$ cat src/rtl/pulse_pkg.sv
// Shared types and constants for the pulse arbiter family.
// Imported by the picker and the top-level arbiter.
package pulse_pkg;

    localparam int N_REQ_DEF = 4;
    localparam int CW_DEF    = 16;
    localparam int WIDTH_MIN = 1;

    typedef enum logic [1:0] {
        IDLE,
        PULSE,
        GAP
    } state_t;

endpackage

$ cat src/rtl/pulse_rr_pick.sv
// Combinational round-robin picker: searches last+1, last+2, ...
// modulo N_REQ and returns the first set bit of the pending vector.
module pulse_rr_pick
    import pulse_pkg::*;
#(
    parameter  int N_REQ = N_REQ_DEF,
    localparam int IW    = $clog2(N_REQ)
) (
    input  logic [N_REQ-1:0] pend,
    input  logic [IW-1:0]    last,
    output logic [IW-1:0]    win,
    output logic             valid
);

    logic [IW-1:0] idx;

    // Scan from the slot after the previous winner and keep the first hit
    always_comb begin
        win   = last;
        valid = 1'b0;
        idx   = last;
        for (int k = 1; k <= N_REQ; k++) begin
            idx = IW'((int'(last) + k) % N_REQ);
            if (!valid && pend[idx]) begin
                valid = 1'b1;
                win   = idx;
            end
        end
    end

endmodule

$ cat src/rtl/pulse_arbiter.sv
// Shares one pulse output among N_REQ edge-triggered requesters,
// serving them round-robin with a programmable width and guard gap.
module pulse_arbiter
    import pulse_pkg::*;
#(
    parameter int N_REQ = N_REQ_DEF,
    parameter int CW    = CW_DEF
) (
    input  logic             clk,
    input  logic             reset_n,
    input  logic [N_REQ-1:0] req,
    input  logic [CW-1:0]    width,
    input  logic [CW-1:0]    gap,
    output logic             pulse,
    output logic [N_REQ-1:0] grant,
    output logic             done,
    output logic [N_REQ-1:0] pending,
    output logic             busy
);

    localparam int            IW       = $clog2(N_REQ);
    localparam logic [IW-1:0] LAST_RST = IW'(N_REQ - 1);
    localparam logic [CW-1:0] W_MIN    = CW'(WIDTH_MIN);
    localparam logic [CW-1:0] ONE      = CW'(1);

    state_t           state;
    state_t           state_n;
    logic [CW-1:0]    cnt;
    logic [CW-1:0]    cnt_n;
    logic [CW-1:0]    w_lat;
    logic [CW-1:0]    w_lat_n;
    logic [CW-1:0]    g_lat;
    logic [CW-1:0]    g_lat_n;
    logic [N_REQ-1:0] prev_req;
    logic [N_REQ-1:0] edge_v;
    logic [N_REQ-1:0] clr;
    logic [N_REQ-1:0] pending_n;
    logic [N_REQ-1:0] grant_n;
    logic [IW-1:0]    last;
    logic [IW-1:0]    last_n;
    logic [IW-1:0]    win;
    logic             win_vld;
    logic             take;
    logic             pulse_end;
    logic             pulse_n;
    logic             done_n;

    pulse_rr_pick #(
        .N_REQ (N_REQ)
    ) u_pick (
        .pend  (pending),
        .last  (last),
        .win   (win),
        .valid (win_vld)
    );

    // A held-high request at reset release is an edge (prev_req is 0)
    assign edge_v    = req & ~prev_req;
    assign take      = (state == IDLE) && win_vld;
    assign pulse_end = (state == PULSE) && !(cnt < w_lat);
    assign clr       = take ? (N_REQ'(1) << win) : '0;
    // Set wins over the grant clear so a same-cycle edge is kept
    assign pending_n = (pending & ~clr) | edge_v;
    assign last_n    = take ? win : last;
    assign busy      = (state != IDLE);

    // State register plus latched width/gap, counter and outputs
    always_ff @(posedge clk or negedge reset_n) begin
        if (!reset_n) begin
            state    <= IDLE;
            cnt      <= '0;
            w_lat    <= W_MIN;
            g_lat    <= '0;
            prev_req <= '0;
            pending  <= '0;
            last     <= LAST_RST;
            pulse    <= 1'b0;
            grant    <= '0;
            done     <= 1'b0;
        end else begin
            state    <= state_n;
            cnt      <= cnt_n;
            w_lat    <= w_lat_n;
            g_lat    <= g_lat_n;
            prev_req <= req;
            pending  <= pending_n;
            last     <= last_n;
            pulse    <= pulse_n;
            grant    <= grant_n;
            done     <= done_n;
        end
    end

    // Next state and counter; width/gap are frozen at grant time
    always_comb begin
        state_n = state;
        cnt_n   = cnt;
        w_lat_n = w_lat;
        g_lat_n = g_lat;
        unique case (state)
            IDLE: begin
                if (take) begin
                    state_n = PULSE;
                    cnt_n   = ONE;
                    w_lat_n = (width < W_MIN) ? W_MIN : width;
                    g_lat_n = gap;
                end
            end
            PULSE: begin
                if (cnt < w_lat) begin
                    cnt_n = cnt + ONE;
                end else if (g_lat != '0) begin
                    state_n = GAP;
                    cnt_n   = ONE;
                end else begin
                    state_n = IDLE;
                end
            end
            GAP: begin
                if (cnt < g_lat) begin
                    cnt_n = cnt + ONE;
                end else begin
                    state_n = IDLE;
                end
            end
            default: state_n = IDLE;
        endcase
    end

    // Next registered pulse, grant and done-strobe values
    always_comb begin
        pulse_n = pulse;
        grant_n = grant;
        done_n  = 1'b0;
        unique case (1'b1)
            take: begin
                pulse_n = 1'b1;
                grant_n = clr;
            end
            pulse_end: begin
                pulse_n = 1'b0;
                grant_n = '0;
                done_n  = 1'b1;
            end
            default: ;
        endcase
    end

endmodule

$ cat config.mk
export PLATFORM = asap7
export DESIGN_NAME = pulse_arbiter
export DESIGN_NICKNAME = d
export VERILOG_FILES = /design/src/rtl/pulse_pkg.sv /design/src/rtl/pulse_rr_pick.sv /design/src/rtl/pulse_arbiter.sv
export SDC_FILE = /design/constraint.sdc
export NUM_CORES = 1
export LEC_CHECK = 0
export CORE_UTILIZATION = 47
export CORNER = BC
export DETAILED_ROUTE_END_ITERATION = 6
export DONT_BUFFER_PORTS = 1
export HOLD_SLACK_MARGIN = 3.0
export PLACE_DENSITY = 0.67
export SLEW_MARGIN = 10
export SYNTH_ARGS = -nofsm -noshare
export SYNTH_HDL_FRONTEND = slang
export SYNTH_SLANG_ARGS = --single-unit
export TNS_END_PERCENT = 50
$ cat constraint.sdc
# times in ps, capacitances in fF
create_clock -name clk -period 295 [get_ports clk]
set_clock_uncertainty 15 [all_clocks]
set_input_delay 73.75 -clock clk [delete_from_list [all_inputs] [get_ports clk]]
set_output_delay 73.75 -clock clk [all_outputs]
set_load 5 [all_outputs]
==> Word level (Yosys, flattened, before mapping) <==
Cells that the tools add are included.
W data, S select, Z words.
{ "totals": {"reg_bits": 66, "elab_cells": 83, "in_bits": 38} }
{ "classes": {"n_eq_ne": 7, "n_reduce_logical": 17, "n_addsub": 5, "bitwise_logic": 5, "order_cmp": 7, "shift": 1, "muxes": 31} }
{ "op_table": {"columns": ["op", "count"], "rows": [
  ["$mux W16", 5],
  ["$pmux W16 S3", 1],
  ["$lt A16 B16 Y1", 2],
  ["$add A16 B1 Y16 const B", 1],
  ["$lt A16 B1 Y1 const B", 1],
  ["$mux W2", 8],
  ["$reduce_bool A16 Y1", 1],
  ["$lt A2 B3 Y1 const B", 4],
  ["$mux W1", 9],
  ["$and A4 B4 Y4", 2],
  ["$bmux W1 S2", 4],
  ["$ne A2 B2 Y1 const B", 4],
  ["$not A4 Y4", 2],
  ["$pmux W4 S2", 1],
  ["$pmux W2 S3", 1],
  ["$logic_and A1 B1 Y1", 5],
  ["$add A2 B1 Y2 const B", 2],
  ["$add A2 B2 Y2 const B", 2],
  ["$logic_not A1 Y1", 4],
  ["$mux W4", 1],
  ["$or A4 B4 Y4", 1],
  ["$reduce_and A4 Y1", 1],
  ["$reduce_bool A2 Y1", 2],
  ["$shl A1 B2 Y4 const A", 1],
  ["other kinds (8)", 8]
]} }

==> Depth between registers and ports, before layout <==
Gate-level depths: netlist of run 1.
{ "logic_depth": {"depth_word": 18, "depth_mapped": 11, "ltp_nobuf": 8} }

==> By module <==
Synthesis of run 1 repeated with hierarchy kept, for this count alone.
{ "unflattened": {"hier_cells": 387, "area_unflattened_um2": 57.401} }
{ "modules_own_cells": {"columns": ["module", "seq_area_each_um2", "area_per_inst_um2", "instances", "cells_each"], "rows": [
  ["pulse_arbiter", 25.019, 56.191, 1, 374],
  ["pulse_rr_pick", 0.000, 1.210, 1, 13]
]} }

==> Worst setup path after synthesis of run 1 <==
Ideal clock, no wire load.
{ "synth_path": {"path_type": "register to register", "from": "register cnt[14]", "to": "register cnt[10]", "setup_ps": 14.8, "arrival_time_ps": 257.1, "synth_period_minus_slack_ps": 286.8, "setup_slack_ps": 8.2, "stages_incl_launch_ff": 11, "path_cell_list": "DFFASRHQNx1 > XNOR2x2 > OA211x2 > AO221x1 > AO221x1 > AO31x2 > OA211x2 > BUFx6f > BUFx12f > AOI21x1 > OA31x2"} }
{ "synth_via": {"elab_chain_len": 3, "elab_cells_between_ends": 7, "classes_between": "order compare (2); eq/ne (2); mux (2); reduce/logical (1)"} }
{ "synth_rtl": {"columns": ["element", "line", "source"], "rows": [
  ["start: declaration", "pulse_arbiter.sv:28", "logic [CW-1:0] cnt;"],
  ["start signal: assignment", "pulse_arbiter.sv:82", "cnt <= cnt_n;"],
  ["$lt A16 B16 Y1 (on tied branches)", "pulse_arbiter.sv:110, pulse_arbiter.sv:120", null],
  ["$ne A3 B1 Y1 (no source line) (tied with other cells)", null, null],
  ["$reduce_and A4 Y1 (no source line) / $pmux W16 S3 (equally long branches)", null, null]
]} }
Parallel ways exist; a longest one is shown, timed or not.
A chain may end at the register's enable or synchronous reset.

==> Worst setup path in the final report of run 1 <==
{ "layout_path": {"from": "register cnt[15]", "to": "register cnt[7]"} }
The elaborated chain is that of the path after synthesis.

==> results of run 1 <==
## layer usage
| layer | wire (um) | vias to the layer above | track usage [%] |
|---|---|---|---|
| M7 | 0 | - | 0 |
| M6 | 0 | 0 | 0 |
| M5 | 42 | 0 | 2.94 |
| M4 | 127 | 42 | 3.35 |
| M3 | 509 | 232 | 15.3 |
| M2 | 433 | 2188 | 20.1 |
| M1 | - | 1430 | - |
## report_power, final
| group | switching (mW) | internal [mW] | total, mW |
|---|---|---|---|
| registers | 0.134 | 0.479 | 0.613 |
| logic | 0.370 | 0.374 | 0.744 |
| clock network | 0.125 | 0.126 | 0.251 |
| total | 0.629 | 0.979 | 1.61 |
## sequential cells by signal, indices dropped and copies added (netlist names)
name / flops
state: 2
grant: 4
done: 1
g_lat: 16
last: 2
w_lat: 16
pulse: 1
prev_req: 4
pending: 4
cnt: 16
## critical path: stages (launching register included)
cell and delay [ps]:
DFFASRHQNx1 46, BUFx3 20, XNOR2x2 22, AND5x2 31, AND5x2 23, AO221x2 23, AND3x1 21, AO22x2 38
AO221x2 31
## layout make-up
cell class	count	share of cell area, %
tap	80	3.62
inverter	50	3.46
tie	66	4.48
timing repair buffer	29	4.00
sequential	66	38.8
clock inverter	3	0.407
clock buffer	13	2.29
multi-input combinational	247	42.9
## cell families (layout without fill, tap and decap cells)
kind of cell | after synthesis | in the layout | synth area share, %
AO/OA/AOI/OAI | 124 | 124 | 26.5
XOR/XNOR | 11 | 11 | 3.14
adder cells (fa/ha/maj) | 5 | 5 | 1.16
buffers and inverters | 66 | 95 | 7.00
flip-flops | 66 | 66 | 44.1
other | 1 | 66 | 0.0772
AND/OR/NAND/NOR | 107 | 107 | 18.0
## layout by cell type (no fill, tap or decap), drive strengths merged, types with 4 or more instances in the layout
cell and count:
DFFASRHQN 66, OR5 4, AND5 4, OR3 13, INV 53, AOI21 8, MAJ 5, TIEHI 66
NOR2 34, OA21 5, OA211 9, OAI21 15, AND2 17, BUF 42, XNOR2 10, OA31 8
AO22 15, NAND2 18, AO21 46, OR2 7, AO221 6
## stage by stage
step / setup slack, ps / power [mW]
2_1_floorplan: 8.17 / 1.27
3_3_place_gp: 14.1 / 1.35
3_5_place_dp: 14.0 / 1.35
4_1_cts: 10.0 / 1.61
5_1_grt: 3.27 / 1.66
6_report: 9.73 / 1.61
## path summary, 6_finish.rpt
| path | startpoint | endpoint | slack [ps] | cells after the start |
|---|---|---|---|---|
| max in group asynchronous | reset_n | w_lat[0] | 128 | 1 |
| worst min register to register | grant[1] | grant[1] | 23 | 1 |
| worst min-delay path | req[0] | prev_req[0] | 10 | 1 |
| worst max-delay path | cnt[15] | cnt[7] | 10 | 8 |
| min in group asynchronous | reset_n | pending[1] | 49 | 1 |
| worst max register to register | cnt[15] | cnt[7] | 10 | 8 |
==> impl_metrics.json, run 1 <==
{
  "hpwl_um": 854,
  "cts_resized": 0,
  "cp.required_ps": 312,
  "cp-start-kind": "flop",
  "worstSetupPathType": "reg -> reg",
  "vias": 3892,
  "slew_headroom_pct": 27.5,
  "synth_top_area_share_pct": 44.1,
  "area_growth_pct": 13.7,
  "utilization_pct": 54.7,
  "async_flop_share_pct": 100,
  "grt_util_all_layers_pct": 8.39,
  "cellPowerDensity_mw_per_mm2": 25000,
  "fin_area_um2": 64.4,
  "routed_wl_um": 1110,
  "critPathMaxFanout": 16,
  "finalCriticalPeriod_ps": 285,
  "grt_start_max_net_pins": 67,
  "netlist_top_cells_area": "DFFASRHQNx1, AO21x1, NOR2x1",
  "core_um2": 118,
  "whs_ps": 9.80,
  "clkTransAtPathRegs_ps": 17,
  "syn_area_um2": 56.7,
  "io_buffers": 0,
  "wire_per_inst_um": 2.01,
  "antenna_left": 0,
  "dieArea_um2": 169,
  "synth_cell_types": 46,
  "first_pass_iters": 4,
  "io_pins": 49,
  "diodes": 0,
  "gp_congestion": 0.574,
  "grt_pass1_vias": 3464,
  "clock-sinks": 66,
  "clk_path_buf_depth": 2,
  "start_util_pct": 48.1,
  "instances_no_fill": 554,
  "insertion_delay_ps": 46,
  "fin_crit_sh_pct": 96.7,
  "ir_drop_uv": 7060,
  "synth_ff_type": "DFFASRHQNx1",
  "rsz0062_at_grt": "no",
  "place_inst": 533,
  "clock-root-buffer": "BUFx4",
  "yosys.cell_count.top_type": "DFFASRHQNx1",
  "final-hold-violation-count": 0,
  "ys.warnings.count": 1,
  "grt_pass1_wl_um": 1760,
  "die_h_um": 13.0,
  "syn_avg_cell_area_um2": 0.149,
  "cts-htree-levels": 3,
  "cts_tree": "done",
  "cp-end-kind": "flop",
  "hp-class": "in -> reg",
  "setup-violations-final": 0,
  "regArea_um2": 25.0,
  "viasPerCell": 7.03,
  "synthTopCellsByCount": "DFFASRHQNx1, INVx1, AO21x1",
  "nets": 507,
  "synth_cells": 380,
  "drv_slew": 0,
  "maxCapViolCount": 0,
  "multi_input_area_um2": 27.7,
  "setup_tns_ps": 0,
  "yosysTopAreaCell": "DFFASRHQNx1",
  "yosysSeqAreaShare_pct": 44.1,
  "ys_seq_elements": 66,
  "n_fill_cell": 643,
  "drtIter0Drc": 146,
  "rows": 40,
  "placed_area_um2": 62.3,
  "grt_overflow_total": 0,
  "hold_buffers": 5,
  "leakagePower_nw": 32.0,
  "status": "finished clean",
  "tightestPinTransition_ps": 232,
  "drive_above_1_share_pct": 26.4,
  "fmax_mhz": 3510,
  "cp_data_arrival_time_ps": 303,
  "cts_buffers": 9,
  "drc": 0,
  "die_w_um": 13.0,
  "postCtsSetupRepairBufs": 0
}
No activity file was read; power rests on OpenSTA's default activity.
==> run 2: changes to the inputs <==
- ABC_AREA: not set -> 1
==> impl_metrics.json, run 2 <==
{
  "status": "finished clean",
  "diodes": 0,
  "core_um2": 143,
  "crit_path_start": "cnt[6]",
  "rows": 44,
  "cp-start-kind": "flop",
  "viasPerCell": 6.57,
  "postCtsSetupRepairBufs": 0,
  "instances_no_fill": 671,
  "synth_top_area_share_pct": 36.4,
  "hpwl_um": 1010,
  "area_growth_pct": 9.47,
  "nets": 618,
  "crit_path_max_incr_delay_ps": 64,
  "synth_cells": 507,
  "cp.required_ps": 313,
  "setup_tns_ps": 0,
  "syn_avg_cell_area_um2": 0.135,
  "multi_input_area_um2": 38.6,
  "yosysTopAreaCell": "DFFASRHQNx1",
  "cp_data_arrival_time_ps": 294,
  "regArea_um2": 25.0,
  "place_inst": 651,
  "final-hold-violation-count": 0,
  "setup-violations-final": 0,
  "first_pass_iters": 3,
  "yosysSeqAreaShare_pct": 36.4,
  "ys_seq_elements": 66,
  "r2r-start": "cnt[6]",
  "most-common-layout-cells": "NOR2x1, NAND2x1, DFFASRHQNx1, TIEHIx1, OAI21x1",
  "final_common_cell": "NOR2x1",
  "cp_cell_sequence": "XOR2x2, NOR2x1, NAND2x1, OAI21x1, AOI21x1, NAND2x1, NAND2x2, NAND2x1, OAI21x1",
  "io_buffers": 0,
  "drtIter0Drc": 89,
  "die_h_um": 14.1,
  "ys.warnings.count": 1,
  "yosys.cell_count.top_type": "NOR2x1",
  "n_fill_cell": 750,
  "clock-root-buffer": "BUFx4",
  "vias": 4410,
  "syn_area_um2": 68.7,
  "fmax_mhz": 3630,
  "worstSetupPathType": "reg -> reg",
  "rsz0062_at_grt": "no",
  "drv_slew": 0,
  "cts-htree-levels": 3,
  "fin_area_um2": 75.2,
  "grt_util_all_layers_pct": 8.62,
  "grt_pass1_wl_um": 2130,
  "clkTransAtPathRegs_ps": 17,
  "crit_slowest_cell": "DFFASRHQNx1",
  "drc": 0,
  "gp_congestion": 0.562,
  "io_pins": 49,
  "cts_resized": 0,
  "maxCapViolCount": 0,
  "placed_area_um2": 73.2,
  "dieArea_um2": 198,
  "insertion_delay_ps": 47,
  "cellPowerDensity_mw_per_mm2": 27400,
  "async_flop_share_pct": 100,
  "hold_buffers": 6,
  "leakagePower_nw": 39.8,
  "cp-end-kind": "flop",
  "hp-class": "in -> async",
  "start_util_pct": 48.0,
  "routed_wl_um": 1310,
  "critPathMaxFanout": 9,
  "clk_path_buf_depth": 2,
  "synthTopCellsByCount": "NOR2x1, NAND2x1, DFFASRHQNx1",
  "clock-sinks": 66,
  "netlist_top_cells_area": "DFFASRHQNx1, NOR2x1, NAND2x1",
  "grt_pass1_vias": 4157,
  "tightestPinTransition_ps": 225,
  "cts_buffers": 9,
  "grt_start_max_net_pins": 65,
  "reg_top3": "cnt: 16 flops, g_lat: 16 flops, w_lat: 16 flops",
  "die_w_um": 14.1,
  "synth_cell_types": 33,
  "cts_tree": "done",
  "wire_per_inst_um": 1.96,
  "slew_headroom_pct": 29.8,
  "grt_overflow_total": 0,
  "drive_above_1_share_pct": 19.2,
  "critical_path.most_common_cell": "NAND2x1",
  "antenna_left": 0,
  "synth_ff_type": "DFFASRHQNx1",
  "fin_crit_sh_pct": 93.5,
  "ir_drop_uv": 6600,
  "finalCriticalPeriod_ps": 276
}
## run 2: critical path, delay by kind of cell, from the launching register on
family                    cells  cell delay (ps)
and+or+nand+nor               5              102
DFF                           1               64
AOI/OAI and AO/OA             3               41
xor gates and xnor gates      1               35
## run 2: worst paths after layout
| kind | to | slack (ps) | depth (start not counted) |
|---|---|---|---|
| min in group clk | prev_req[0] | 9 | 1 |
| max in group asynchronous | w_lat[0] | 132 | 1 |
| worst min-delay path | last[1] | 8 | 1 |
| worst min register to register | grant[0] | 23 | 1 |
| worst max register to register | cnt[9] | 19 | 9 |
| worst max-delay path | cnt[9] | 19 | 9 |
## run 2: power by group
part / switching (mW) / total, mW / internal, mW / leakage, nW
clock: 0.121 / 0.232 / 0.111 / 1.15
sequential: 0.211 / 0.706 / 0.495 / 7.59
combinational: 0.609 / 1.12 / 0.514 / 31.0
## run 2: kinds of logic (layout without fill, tap and decap cells)
logic type | Yosys count | after routing | synth area share, %
buffers and inverters | 80 | 91 | 7.26
other | 1 | 66 | 0.0637
XOR/XNOR | 40 | 40 | 9.47
AND/OR/NAND/NOR | 196 | 196 | 27.3
adder cells (fa/ha/maj) | 2 | 2 | 0.382
AO/OA/AOI/OAI | 122 | 122 | 19.1
flip-flops | 66 | 66 | 36.4
## run 2: area by class of cell
cell class / instances / area share, %
tie: 66 / 3.84
sequential: 66 / 33.3
tap: 88 / 3.41
inverter: 58 / 3.84
clock buffer: 12 / 1.78
clock inverter: 2 / 0.213
multi-input combinational: 360 / 51.4
timing repair buffer: 19 / 2.25
## run 2: through the flow
step | power, mW | hold slack [ps] | setup slack [ps] | utilization, %
after floorplan | 1.76 | 21.4 | 44.3 | -
after detailed placement | 1.83 | 23.4 | 23.3 | 51.2
final | 2.06 | 7.74 | 19.2 | 52.5
after CTS | 2.07 | 7.73 | 19.5 | 52.5
after global placement | 1.82 | 23.0 | 26.1 | 51.2
after global routing | 2.14 | 5.58 | 10.9 | 52.5
## run 2: routing by layer
layer,track usage (%),vias to the layer above,wire (um)
M7,0,-,0
M6,0,0,0
M5,2.24,0,41
M4,3.01,43,107
M3,17.3,188,648
M2,19.5,2499,516
M1,-,1680,-
